==> src/rtl/uart_ram_loader.sv <==
// UART boot loader: receives 8N1 bytes, pairs them low-byte-first into 16-bit
// words and writes them sequentially into the upper half of the block RAM.
module uart_ram_loader #(
  parameter int          DIVISOR   = 278,
  parameter logic [10:0] BASE_ADDR = 11'h400,
  parameter int          WORDS     = 1024
) (
  input  logic        clk,
  input  logic        reset_b,
  input  logic        rxd,
  input  logic        start,
  output logic [10:0] mem_address,
  output logic [15:0] mem_data,
  output logic        mem_data_oe,
  output logic        mem_rnw,
  output logic        mem_cs_b,
  output logic        busy,
  output logic        done,
  output logic        frame_err
);

  localparam int CW = $clog2(DIVISOR);
  localparam int NW = $clog2(WORDS + 1);
  localparam logic [CW-1:0] HALF = CW'(DIVISOR / 2 - 1);
  localparam logic [CW-1:0] FULL = CW'(DIVISOR - 1);
  localparam logic [NW-1:0] LAST = NW'(WORDS);

  typedef enum logic [1:0] {RX_IDLE, RX_START, RX_DATA, RX_STOP} rx_state_e;
  typedef enum logic [1:0] {IDLE, LOAD, WRITE, DONE} ld_state_e;

  logic            rxd_meta_q, rxd_sync_q, rxd_prev_q;
  rx_state_e       rx_q, rx_d;
  ld_state_e       ld_q, ld_d;
  logic [CW-1:0]   cnt_q, cnt_d;
  logic [2:0]      bit_q, bit_d;
  logic [7:0]      shift_q, shift_d;
  logic [10:0]     addr_q, addr_d;
  logic [15:0]     data_q, data_d;
  logic [NW-1:0]   count_q, count_d;
  logic            phase_q, phase_d;
  logic            ferr_q, ferr_d;
  logic            byte_vld;

  always_comb begin
    rx_d     = rx_q;
    ld_d     = ld_q;
    cnt_d    = cnt_q;
    bit_d    = bit_q;
    shift_d  = shift_q;
    addr_d   = addr_q;
    data_d   = data_q;
    count_d  = count_q;
    phase_d  = phase_q;
    ferr_d   = ferr_q;
    byte_vld = 1'b0;

    // Receiver only runs while a load is armed; otherwise parked in idle.
    if (ld_q == LOAD) begin
      unique case (rx_q)
        RX_IDLE: begin
          if (rxd_prev_q && !rxd_sync_q) begin
            rx_d  = RX_START;
            cnt_d = HALF;
          end
        end
        RX_START: begin
          if (cnt_q == '0) begin
            if (rxd_sync_q) begin
              rx_d = RX_IDLE;
            end else begin
              rx_d  = RX_DATA;
              cnt_d = FULL;
              bit_d = 3'd0;
            end
          end else begin
            cnt_d = cnt_q - CW'(1);
          end
        end
        RX_DATA: begin
          if (cnt_q == '0) begin
            shift_d = {rxd_sync_q, shift_q[7:1]};
            cnt_d   = FULL;
            bit_d   = bit_q + 3'd1;
            if (bit_q == 3'd7) rx_d = RX_STOP;
          end else begin
            cnt_d = cnt_q - CW'(1);
          end
        end
        RX_STOP: begin
          if (cnt_q == '0) begin
            rx_d = RX_IDLE;
            if (rxd_sync_q) byte_vld = 1'b1;
            else            ferr_d   = 1'b1;
          end else begin
            cnt_d = cnt_q - CW'(1);
          end
        end
        default: rx_d = RX_IDLE;
      endcase
    end else begin
      rx_d = RX_IDLE;
    end

    unique case (ld_q)
      IDLE, DONE: begin
        if (start) begin
          ld_d    = LOAD;
          ferr_d  = 1'b0;
          addr_d  = BASE_ADDR;
          count_d = '0;
          phase_d = 1'b0;
        end
      end
      LOAD: begin
        if (byte_vld) begin
          if (!phase_q) begin
            data_d[7:0] = shift_q;
            phase_d     = 1'b1;
          end else begin
            data_d[15:8] = shift_q;
            phase_d      = 1'b0;
            ld_d         = WRITE;
          end
        end
      end
      WRITE: begin
        addr_d  = addr_q + 11'd1;
        count_d = count_q + NW'(1);
        ld_d    = (count_q + NW'(1) == LAST) ? DONE : LOAD;
      end
      default: ld_d = IDLE;
    endcase
  end

  always_ff @(posedge clk or negedge reset_b) begin
    if (!reset_b) begin
      rxd_meta_q <= 1'b1;
      rxd_sync_q <= 1'b1;
      rxd_prev_q <= 1'b1;
      rx_q       <= RX_IDLE;
      ld_q       <= IDLE;
      cnt_q      <= '0;
      bit_q      <= 3'd0;
      shift_q    <= 8'h00;
      addr_q     <= BASE_ADDR;
      data_q     <= 16'h0000;
      count_q    <= '0;
      phase_q    <= 1'b0;
      ferr_q     <= 1'b0;
    end else begin
      rxd_meta_q <= rxd;
      rxd_sync_q <= rxd_meta_q;
      rxd_prev_q <= rxd_sync_q;
      rx_q       <= rx_d;
      ld_q       <= ld_d;
      cnt_q      <= cnt_d;
      bit_q      <= bit_d;
      shift_q    <= shift_d;
      addr_q     <= addr_d;
      data_q     <= data_d;
      count_q    <= count_d;
      phase_q    <= phase_d;
      ferr_q     <= ferr_d;
    end
  end

  // Bus strobes decode straight from the registered state, so cs/rnw/oe
  // move together and the write cycle is exactly one clock wide.
  assign mem_address = addr_q;
  assign mem_data    = data_q;
  assign mem_cs_b    = (ld_q != WRITE);
  assign mem_rnw     = (ld_q != WRITE);
  assign mem_data_oe = (ld_q == WRITE);
  assign busy        = (ld_q == LOAD) || (ld_q == WRITE);
  assign done        = (ld_q == DONE);
  assign frame_err   = ferr_q;

endmodule

==> config.mk <==
export PLATFORM = asap7
export DESIGN_NAME = uart_ram_loader
export DESIGN_NICKNAME = d
export VERILOG_FILES = /design/src/rtl/uart_ram_loader.sv
export SDC_FILE = /design/constraint.sdc
export NUM_CORES = 1
export LEC_CHECK = 0
export BUFFER_PORTS_ARGS = -buffer_cell BUFx2_ASAP7_75t_R
export CORE_ASPECT_RATIO = 2
export CORE_UTILIZATION = 50
export CORNER = WC
export CTS_BUF_LIST = BUFx4_ASAP7_75t_R
export CTS_CLUSTER_SIZE = 25
export DETAILED_ROUTE_END_ITERATION = 10
export PLACE_DENSITY = 0.73
export SLEW_MARGIN = 20
export SYNTH_ARGS = -nofsm -noshare
export SYNTH_HDL_FRONTEND = slang
export SYNTH_SLANG_ARGS = --single-unit
==> constraint.sdc <==
# times in ps, capacitances in fF
create_clock -name clk -period 510 [get_ports clk]
set_clock_uncertainty 10 [all_clocks]
set_input_delay 25.5 -clock clk [delete_from_list [all_inputs] [get_ports clk]]
set_output_delay 25.5 -clock clk [all_outputs]
set_load 1 [all_outputs]
Word level (Yosys, flattened, before mapping)
Index checks and enable logic that the tools add are counted.
{ "classes": {"add_sub_neg": 4, "reduce_logical": 19, "n_eq_ne": 23, "muxes": 41, "bitwise_logic": 1} }
{ "op_table": {"columns": ["cell", "count"], "rows": [
  ["$mux W9", 5],
  ["$pmux W11 S2", 2],
  ["$pmux W9 S4", 1],
  ["$add A11 B1 Y11 const B", 2],
  ["$mux W11", 2],
  ["$mux W2", 11],
  ["$ne A2 B2 Y1 const B", 9],
  ["$ne A3 B3 Y1 const B", 6],
  ["$reduce_and A3 Y1", 5],
  ["$mux W1", 13],
  ["$eq A11 B11 Y1 const B", 1],
  ["$reduce_and A5 Y1", 2],
  ["$logic_not A9 Y1", 1],
  ["$mux W3", 3],
  ["$sub A9 B1 Y9 const B", 1],
  ["$eq A2 B2 Y1 const B", 4],
  ["$pmux W2 S4", 1],
  ["$pmux W2 S3", 1],
  ["$pmux W3 S2", 1],
  ["$reduce_bool A2 Y1", 3],
  ["$eq A2 B1 Y1 const B", 2],
  ["$logic_not A2 Y1", 2],
  ["$reduce_and A4 Y1", 1],
  ["$add A3 B1 Y3 const B", 1],
  ["8 further kinds", 8]
]} }
{ "word_totals": {"regBits": 67, "elab_cells": 102} }

Longest topological paths before layout
Gate-level depths: netlist of the first run.
{ "logic_depth": {"depth_word": 6, "ltp_mapped": 7} }

Least setup slack after synthesis of the first run
No wires, ideal clock.
{ "synth_path": {"path_type": "reg2reg", "start": "register count_q[1]", "end": "register ld_q[1]", "n_path_buf": 0, "stages_incl_launch_ff": 6, "required_time_ps": 461.0, "setup_slack_ps": 15.8, "arrival_ps": 445.2, "synth_period_minus_slack_ps": 494.2, "cell_sequence": "DFFASRHQNx1 -> OR4x2 -> OR5x2 -> OR5x1 -> OA211x2 -> AOI221x1"} }
{ "synth_between": {"elab_chain_len": 4} }
{ "synth_lines": {"columns": ["element", "line_no", "source"], "rows": [
  ["from (decl)", "39", "logic [NW-1:0] count_q, count_d;"],
  ["from (signal assigned)", "161", "count_q <= count_d;"],
  ["$add A11 B1 Y11", "129", "ld_d = (count_q + NW'(1) == LAST) ? DONE : LOAD;"],
  ["$eq A11 B11 Y1", "129", null],
  ["$mux W2", "129", null],
  ["$pmux W2 S3", "104", "unique case (ld_q)"],
  ["to (signal assigned)", "155", "ld_q <= ld_d;"],
  ["to (decl)", "33", "ld_state_e ld_q, ld_d;"]
]} }
Every way passes these cells.
A chain may end at the register's enable or synchronous reset.

Worst setup path after layout of the first run
{ "layout_path": {"start": "register count_q[3]", "end": "register ld_q[1]"} }
The elaborated chain is that of the path after synthesis.

==> flow_summary.yaml, run 1 <==
outcome:
  status: "complete, no violations"
place:
  gp_congestion: 0.5213
  dpl.hpwl_um: 705.5
  port_buffers: 36
detailed_routing:
  first_iter_violations: 41
  num_vias: 3645
  via_per_inst: 6.241
  drt_first_pass_iters: 3
  ant_nets: 0
  routed_wl_um: 996
  wl_per_cell_um: 1.705
  drc: 0
power:
  internal_power_w: 0.0001969
  p_clk_share_pct: 24.7
  p_leak_nw: 651.9
  vdd_drop_max_uv: 1354
  switching_share_pct: 38.85
  switchingPower_w: 0.0001255
  power_frac_comb_pct: 37.6
  power.density_nw_per_um2: 5210
  finalPower_w: 0.0003231
  p_seq_share_pct: 37.7
yosys:
  seq_area_frac_synth_pct: 49.64
  ys_warn_count: 1
  synth_largest_area_cell: "DFFASRHQNx1"
  ys_types: 33
  synth_top_area_share_pct: 49.64
  synth-seq-cells: 67
  synth_area_leaders: "DFFASRHQNx1 50%, AOI21x1 5.9%, AND2x2 5.8%"
  synth_area_um2: 51.16
  synth_cells: 354
  syn_area_per_cell_um2: 0.1445
run:
  drv_cap: 0
worst_setup_path:
  required_ps: 559
  crit_family: "simple AND/OR/NAND/NOR gates"
  slowest_delay_ps: 109
  r2r_end: "ld_q[1]$_DFFE_PN0P_"
  rr_worst_depth: 5
  crit_arrival_ps: 533
  cp-startpoint: "count_q[3]$_DFFE_PN0P_"
  cp_max_fo: 5
  crit_path_end: "ld_q[1]$_DFFE_PN0P_"
  r2r_start: "count_q[3]$_DFFE_PN0P_"
  crit_cells: 5
  startpoint_type: "flop"
  endpoint_kind: "flop"
  path_class: "flop to flop"
  path_cells: "OR4x2, OR5x2, OR5x1, OA211x2, AOI221x1"
  cp_slowest_cell: "DFFASRHQNx1"
  regToRegSetupSlack_ps: 26
  crit_buf_inv: 0
timing:
  setup_violations: 0
  period_needed_ps: 484.0
  worstMarginPinSlew_ps: 188.9
  whs_ps: 18.72
  relSlewSlack_pct: 40.98
  fmax_ghz: 2.066
  layout_worst_path_cycle_share_pct: 94.90
  rsz0062_at_grt: "false"
  timing.setup.tns_ps: 0
  final-hold-violation-count: 0
  finalMaxSlewViolations: 0
clock_tree:
  path_clk_slew_ps: 38
  insertion_delay_ps: 93
  cts_setup_buffers: 0
  htree_levels: 3
  root_buffer: "BUFx4"
  numCtsBuffers: 9
  cts_tree: "built"
  cts_buffer_depth: 2
  clock_sinks: 67
layout:
  fin_nets: 479
  drive_above_1_share_pct: 31.46
  utilization_pct: 62.43
  final_cell_mix: "67 x DFFASRHQNx1, 67 x TIEHIx1, 60 x BUFx2, 53 x INVx1, 34 x AND2x2"
  syn_to_final_growth_pct: 21.20
  diodes: 0
die:
  die_w_um: 9.152
  rows: 52
  start_util_pct: 51.51
  die_y_um: 16.30
  core_area_um2: 99.32
  die_area_um2: 149.2
  io_pins: 37
global_routing:
  overflow: 0
  first_global_vias: 3435
  grt_first_pass_wirelength_mm: 1.607
  grt_start_max_net_pins: 42
  grt_usage_pct: 8.401
hold_path:
  hold_path.class: "input pin to asynchronous set/reset pin"
what timing repair did:
action,in CTS,in global routing
setup endpoints to repair,0,1
endpoints found under the hold margin,47,0
hold buffers,12,0
stage by stage:
step,setup WS [ps],area [um^2],std cells
2_1_floorplan,15.82,54.05,420
5_1_grt,9.406,62.01,584
3_3_place_gp,38.82,59.44,556
6_report,26.02,62.01,584
3_5_place_dp,32.72,59.44,556
4_1_cts,13.84,61.95,584
layer usage:
metal	part of all wire, %	up-vias	global-route usage (%)	routed length, um
M6	0	0	0	0
M3	57	180	19.39	571
M1	-	1373	-	-
M4	7.4	28	2.306	74
M5	2.2	0	2.599	22
M2	33	2064	16.28	327
M7	0	-	0	0
cell families after synthesis:
group | share of synthesized area, %
adder cells (fa/ha/maj) | 0.5130
XOR/XNOR | 0.9404
other | 0.08549
AND/OR/NAND/NOR | 20.26
AO/OA/AOI/OAI | 21.32
flip-flops | 49.64
buffers and inverters | 7.239
worst min path at each step:
stage	startpoint	endpoint	slack, ps	depth (start not counted)
finish	reset_b	rxd_prev_q$_DFF_PN1_	19	5
detailed placement	rxd	rxd_meta_q$_DFF_PN1_	23	1
global route	reset_b	rxd_prev_q$_DFF_PN1_	17	5
global placement	rxd	rxd_meta_q$_DFF_PN1_	23	1
CTS	start	ld_q[1]$_DFFE_PN0P_	18	5
floorplan	reset_b	mem_address[10]$_DFFE_PN1P_	-27	0
state kept, by name, indices dropped and copies added, names as in the netlist:
name         flops
mem_data        16
count_q         11
mem_address     11
cnt_q            9
shift_q          8
bit_q            3
ld_q             2
rx_q             2
frame_err        1
phase_q          1
rxd_meta_q       1
rxd_prev_q       1
rxd_sync_q       1
tightest hold or removal path, delay by kind of cell:
family | cells | cell delay [ps]
buf+inv | 5 | 138
power groups by stage:
stage	Clock (W)	Combinational, W	Sequential (W)
global route	0.0000850	0.000128	0.000123
CTS	0.0000813	0.000121	0.000122
floorplan	0	0.000101	0.000121
global placement	0	0.000117	0.000124
detailed placement	0	0.000119	0.000124
finish	0.0000797	0.000122	0.000122
layout make-up:
class                           instances  area, um^2
Clock buffer                            9      0.9185
Clock inverter                          7      0.6415
Inverter                               53       2.318
Fill cell                             553       37.31
Sequential cell                        67       25.40
Tap cell                              104       3.033
Tie cell                               67       2.931
Multi-Input combinational cell        214       22.07
Timing Repair Buffer                   63       4.695
cell usage after synthesis (all sizes together):
| cell | number |
|---|---|
| INV | 53 |
| MAJ | 2 |
| NOR2 | 8 |
| AOI21 | 26 |
| OR5 | 8 |
| AO32 | 5 |
| OA21 | 17 |
| OR3 | 11 |
| AND3 | 10 |
| AO21 | 28 |
| TIEHI | 1 |
| OR4 | 6 |
| OR2 | 6 |
| AO221 | 1 |
| OA211 | 5 |
| OAI22 | 2 |
| AND2 | 34 |
| AOI221 | 3 |
| NAND3 | 1 |
| AND4 | 7 |
| OAI21 | 8 |
| AO22 | 1 |
| XNOR2 | 2 |
| AO31 | 1 |
| DFFASRHQN | 67 |
| BUF | 19 |
| AND5 | 2 |
| NAND2 | 18 |
| XOR2 | 1 |
| AOI211 | 1 |
Power figures use the tool's default switching activity.
==> run 2: changes to the inputs <==
--- a/config.mk
+++ b/config.mk
@@ -6,7 +6,6 @@
 export NUM_CORES = 1
 export LEC_CHECK = 0
 export BUFFER_PORTS_ARGS = -buffer_cell BUFx2_ASAP7_75t_R
-export CORE_ASPECT_RATIO = 2
 export CORE_UTILIZATION = 50
 export CORNER = WC
 export CTS_BUF_LIST = BUFx4_ASAP7_75t_R
==> run 2 against run 1 <==
Against the previous run: die area decreased by 1.6%; highest routed layer unchanged; final cell count shrank 4.6%; sequential share of layout area grew 0.40 points; largest power group unchanged.
==> flow_summary.yaml, run 2 (synthesis gave the netlist of run 1 again) <==
worst_setup_path:
  required_ps: 563
  regToRegSetupSlack_ps: 15
  startpoint_type: "flop"
  cp_max_fo: 5
  rr_worst_depth: 6
  crit_arrival_ps: 548
  r2r_end: "ld_q[1]$_DFFE_PN0P_"
  r2r_start: "count_q[2]$_DFFE_PN0P_"
  endpoint_kind: "flop"
  path_class: "flop to flop"
layout:
  largest_reg_flops: 16
  final_cell_mix: "67 x DFFASRHQNx1, 67 x TIEHIx1, 61 x BUFx2, 53 x INVx1, 34 x AND2x2"
  diodes: 0
  postLayoutCellArea_um2: 61.41
  syn_to_final_growth_pct: 20.03
  n_fill_cell: 552
  multiInputGateArea_um2: 22.02
  drive_above_1_share_pct: 31.68
  fin_nets: 482
  regArea_um2: 25.40
global_routing:
  grt_start_max_net_pins: 37
  grt_usage_pct: 7.914
  grt_first_pass_wirelength_mm: 1.541
  overflow: 0
  first_global_vias: 3398
clock_tree:
  htree_levels: 3
  cts_buffer_depth: 2
  ctsResizeCount: 0
  clock_sinks: 67
  root_buffer: "BUFx4"
  cts_tree: "built"
  path_clk_slew_ps: 35
  insertion_delay_ps: 92
  numCtsBuffers: 9
die:
  die_w_um: 12.12
  die_area_um2: 146.8
  start_util_pct: 50.99
  core_area_um2: 100.3
  rows: 37
  die_y_um: 12.12
  io_pins: 37
power:
  vdd_drop_max_uv: 2416
  p_leak_nw: 659.3
  power.density_nw_per_um2: 5159
place:
  dpl.hpwl_um: 635.6
  port_buffers: 36
  dpl_cell_area_um2: 58.51
  gp_congestion: 0.5120
timing:
  fmax_ghz: 2.021
  layout_worst_path_cycle_share_pct: 97.03
  timing.setup.tns_ps: 0
  final-hold-violation-count: 0
  finalMaxSlewViolations: 0
  period_needed_ps: 494.8
  rsz0062_at_grt: "false"
  whs_ps: 6.545
  setup_violations: 0
  relSlewSlack_pct: 58.98
  worstMarginPinSlew_ps: 131.3
detailed_routing:
  num_vias: 3589
  ant_nets: 0
  wl_per_cell_um: 1.630
  routed_wl_um: 908
  drt_first_pass_iters: 4
  via_per_inst: 6.443
  drc: 0
  first_iter_violations: 90
run:
  drv_cap: 0
hold_path:
  hold_path.class: "input pin to asynchronous set/reset pin"
outcome:
  status: "complete, no violations"
[run 2: cell types whose count changed in the layout (fill, tap and decap cells not counted), sizes merged]
cell	delta
BUF	+3
[run 2: area by class of cell]
| class | count | area share (%) |
|---|---|---|
| timing repair buffer | 66 | 8.381 |
| inverter | 53 | 3.775 |
| clock inverter | 7 | 0.8547 |
| sequential | 67 | 41.36 |
| tie | 67 | 4.772 |
| clock buffer | 9 | 1.496 |
| multi-input combinational | 214 | 35.85 |
| tap | 74 | 3.514 |
[run 2: how the worst max path moves through the flow]
stage	from	endpoint	slack (ps)	cells after the start
after floorplan	count_q[1]$_DFFE_PN0P_	ld_q[1]$_DFFE_PN0P_	16	5
after global placement	count_q[3]$_DFFE_PN0P_	ld_q[1]$_DFFE_PN0P_	38	5
after detailed placement	count_q[3]$_DFFE_PN0P_	ld_q[1]$_DFFE_PN0P_	34	5
after CTS	count_q[3]$_DFFE_PN0P_	ld_q[1]$_DFFE_PN0P_	3	6
after global routing	count_q[2]$_DFFE_PN0P_	ld_q[1]$_DFFE_PN0P_	1	6
final	count_q[2]$_DFFE_PN0P_	ld_q[1]$_DFFE_PN0P_	15	6
[run 2: per-layer routing]
layer / part of all wire [%] / up-vias / wire [um] / track usage [%]
M7: 0 / - / 0 / 0
M6: 0 / 0 / 0 / 0
M5: 2.9 / 0 / 26 / 2.376
M4: 7.0 / 35 / 64 / 2.243
M3: 51 / 160 / 466 / 16.28
M2: 39 / 2015 / 351 / 17.85
M1: - / 1379 / - / -
[run 2: repair_timing]
item | in CTS | in global routing
hold endpoints to repair | 42 | 0
setup buffers | 0 | 2
hold buffers | 12 | 0
setup endpoints to repair | 0 | 1
[run 2: power by group]
group | total [W] | switching (W) | internal (W)
sequential | 0.000122 | 0.0000164 | 0.000106
clock | 0.0000745 | 0.0000453 | 0.0000292
combinational | 0.000120 | 0.0000588 | 0.0000605
[run 2: per-stage QoR]
step / setup slack, ps / power [W] / std cells / utilization (%)
after CTS: 3.109 / 0.0003165 / 553 / 60.62
after global placement: 38.00 / 0.0002397 / 525 / 58.31
after detailed placement: 33.64 / 0.0002415 / 525 / 58.31
final: 15.15 / 0.0003168 / 557 / 61.20
after global routing: 1.487 / 0.0003293 / 557 / 61.20
after floorplan: 15.82 / 0.0002221 / 420 / -
[run 2: worst max-delay path: stages, from the launching register on]
cell         delay (ps)
DFFASRHQNx1          98
OR4x2                73
OR5x2                99
OR5x1                77
OA211x2              57
AOI221x1             21
BUFx2                30
==> run 3: changes to the inputs <==
--- a/config.mk
+++ b/config.mk
@@ -6,6 +6,7 @@
 export NUM_CORES = 1
 export LEC_CHECK = 0
 export BUFFER_PORTS_ARGS = -buffer_cell BUFx2_ASAP7_75t_R
+export CORE_MARGIN = 3
 export CORE_UTILIZATION = 50
 export CORNER = WC
 export CTS_BUF_LIST = BUFx4_ASAP7_75t_R
==> constraint.sdc (replaced) <==
# times in ps, capacitances in fF
create_clock -name clk -period 510 [get_ports clk]
set_clock_uncertainty 10 [all_clocks]
set_input_delay 25.5 -clock clk [delete_from_list [all_inputs] [get_ports clk]]
set_output_delay 25.5 -clock clk [all_outputs]
set_load 2 [all_outputs]
==> run 3 against run 2 <==
Against the previous run: critical path depth down 1; sequential share of layout area is 0.30 points higher; wire length rose by 9.8%; die area up 77%; first-iteration DRC count grew 8.9%; largest power group unchanged; clock power rose by 3.5%; final area down 0.71%; register-to-register slack better by 15 ps.
==> flow_summary.yaml, run 3 (synthesis gave the netlist of run 1 again) <==
clock_tree:
  cts_buffer_depth: 2
  holdBufCountCts: 11
  path_clk_slew_ps: 35
  cts_setup_buffers: 0
  numCtsBuffers: 9
  cts_tree: "built"
  insertion_delay_ps: 90
  root_buffer: "BUFx4"
  clock_sinks: 67
  htree_levels: 3
global_routing:
  grt_start_max_net_pins: 44
  first_global_vias: 3249
  grt_first_pass_wirelength_mm: 1.629
  grt_usage_pct: 4.685
  overflow: 0
worst_setup_path:
  regToRegSetupSlack_ps: 30
  cp_max_fo: 5
  path_class: "flop to flop"
  required_ps: 564
  startpoint_type: "flop"
  endpoint_kind: "flop"
  crit_arrival_ps: 533
layout:
  fin_nets: 479
  syn_to_final_growth_pct: 19.18
  diodes: 0
  drive_above_1_share_pct: 31.25
  postLayoutCellArea_um2: 60.97
  n_fill_cell: 535
  final_cell_mix: "67 x DFFASRHQNx1, 67 x TIEHIx1, 60 x BUFx2, 53 x INVx1, 34 x AND2x2"
  regArea_um2: 25.40
  largest_reg_flops: 16
  multiInputGateArea_um2: 22.02
detailed_routing:
  num_vias: 3583
  drc: 0
  drt_first_pass_iters: 4
  first_iter_violations: 98
  wl_per_cell_um: 1.806
  ant_nets: 0
  via_per_inst: 6.491
  routed_wl_um: 997
die:
  die_w_um: 16.12
  die_y_um: 16.12
  die_area_um2: 259.7
  start_util_pct: 52.40
  rows: 36
  core_area_um2: 97.63
  io_pins: 37
timing:
  rsz0062_at_grt: "false"
  relSlewSlack_pct: 58.92
  layout_worst_path_cycle_share_pct: 94.05
  timing.setup.tns_ps: 0
  period_needed_ps: 479.7
  finalMaxSlewViolations: 0
  final-hold-violation-count: 0
  fmax_ghz: 2.085
  worstMarginPinSlew_ps: 131.5
  setup_violations: 0
power:
  vdd_drop_max_uv: 2268
  power.density_nw_per_um2: 5233
  p_leak_nw: 650.9
place:
  dpl.hpwl_um: 712.5
  port_buffers: 36
  gp_congestion: 0.5288
  dpl_cell_area_um2: 58.54
outcome:
  status: "complete, no violations"
run:
  drv_cap: 0
hold_path:
  hold_path.class: "input pin to flop"
==> run 3: cell count changes in the layout (fill, tap and decap cells not counted), sizes merged <==
cell,previous run,this run
INV,60,58
BUF,75,74
==> run 3: cell type report <==
| cell class | count | area share, % |
|---|---|---|
| well taps | 72 | 3.443 |
| inverters | 53 | 3.802 |
| clock inverters | 5 | 0.5978 |
| repair buffers | 63 | 7.747 |
| multi-input cells | 214 | 36.11 |
| clock buffers | 11 | 1.841 |
| flip-flops and latches | 67 | 41.65 |
| tie cells | 67 | 4.806 |
==> run 3: where the power goes <==
group          internal [W]  switching [W]   total, W
clock             0.0000332      0.0000438  0.0000771
sequential         0.000106      0.0000162   0.000122
combinational     0.0000591      0.0000601   0.000120
==> run 3: per-layer routing <==
metal / routed length [um] / part of all wire (%) / vias up / global-route usage (%)
M4: 98 / 9.8 / 36 / 1.652
M5: 23 / 2.3 / 0 / 1.103
M6: 0 / 0 / 0 / 0
M7: 0 / 0 / - / 0
M3: 499 / 50 / 183 / 9.291
M1: - / - / 1373 / -
M2: 375 / 38 / 1991 / 10.66
==> run 3: stage by stage <==
step	total power, W	setup slack [ps]	std cells	hold WS, ps	utilization [%]
6_report	0.0003191	30.34	552	20.60	62.46
5_1_grt	0.0003324	12.79	552	19.21	62.46
4_1_cts	0.0003198	29.69	551	1.545	62.38
3_5_place_dp	0.0002427	29.51	524	22.55	59.96
3_3_place_gp	0.0002410	38.44	524	22.52	59.96
2_1_floorplan	0.0002240	15.68	420	-27.34	-
==> run 3: worst max-delay path, stage by stage, from the launching register on <==
cell	delay, ps
DFFASRHQNx1	109
OR4x2	78
OR5x2	99
OR5x1	77
OA211x2	58
AOI221x1	22
==> run 3: path summary, 6_finish.rpt <==
| path | cells after the start | start | to |
|---|---|---|---|
| max | 5 | count_q[3]$_DFFE_PN0P_ | ld_q[1]$_DFFE_PN0P_ |
| min | 5 | start | ld_q[1]$_DFFE_PN0P_ |
| max reg2reg | 5 | count_q[3]$_DFFE_PN0P_ | ld_q[1]$_DFFE_PN0P_ |
| min reg2reg | 1 | rxd_meta_q$_DFF_PN1_ | rxd_sync_q$_DFF_PN1_ |
| max in group asynchronous | 5 | reset_b | rx_q[1]$_DFFE_PN0P_ |
| min in group asynchronous | 5 | reset_b | mem_address[10]$_DFFE_PN1P_ |
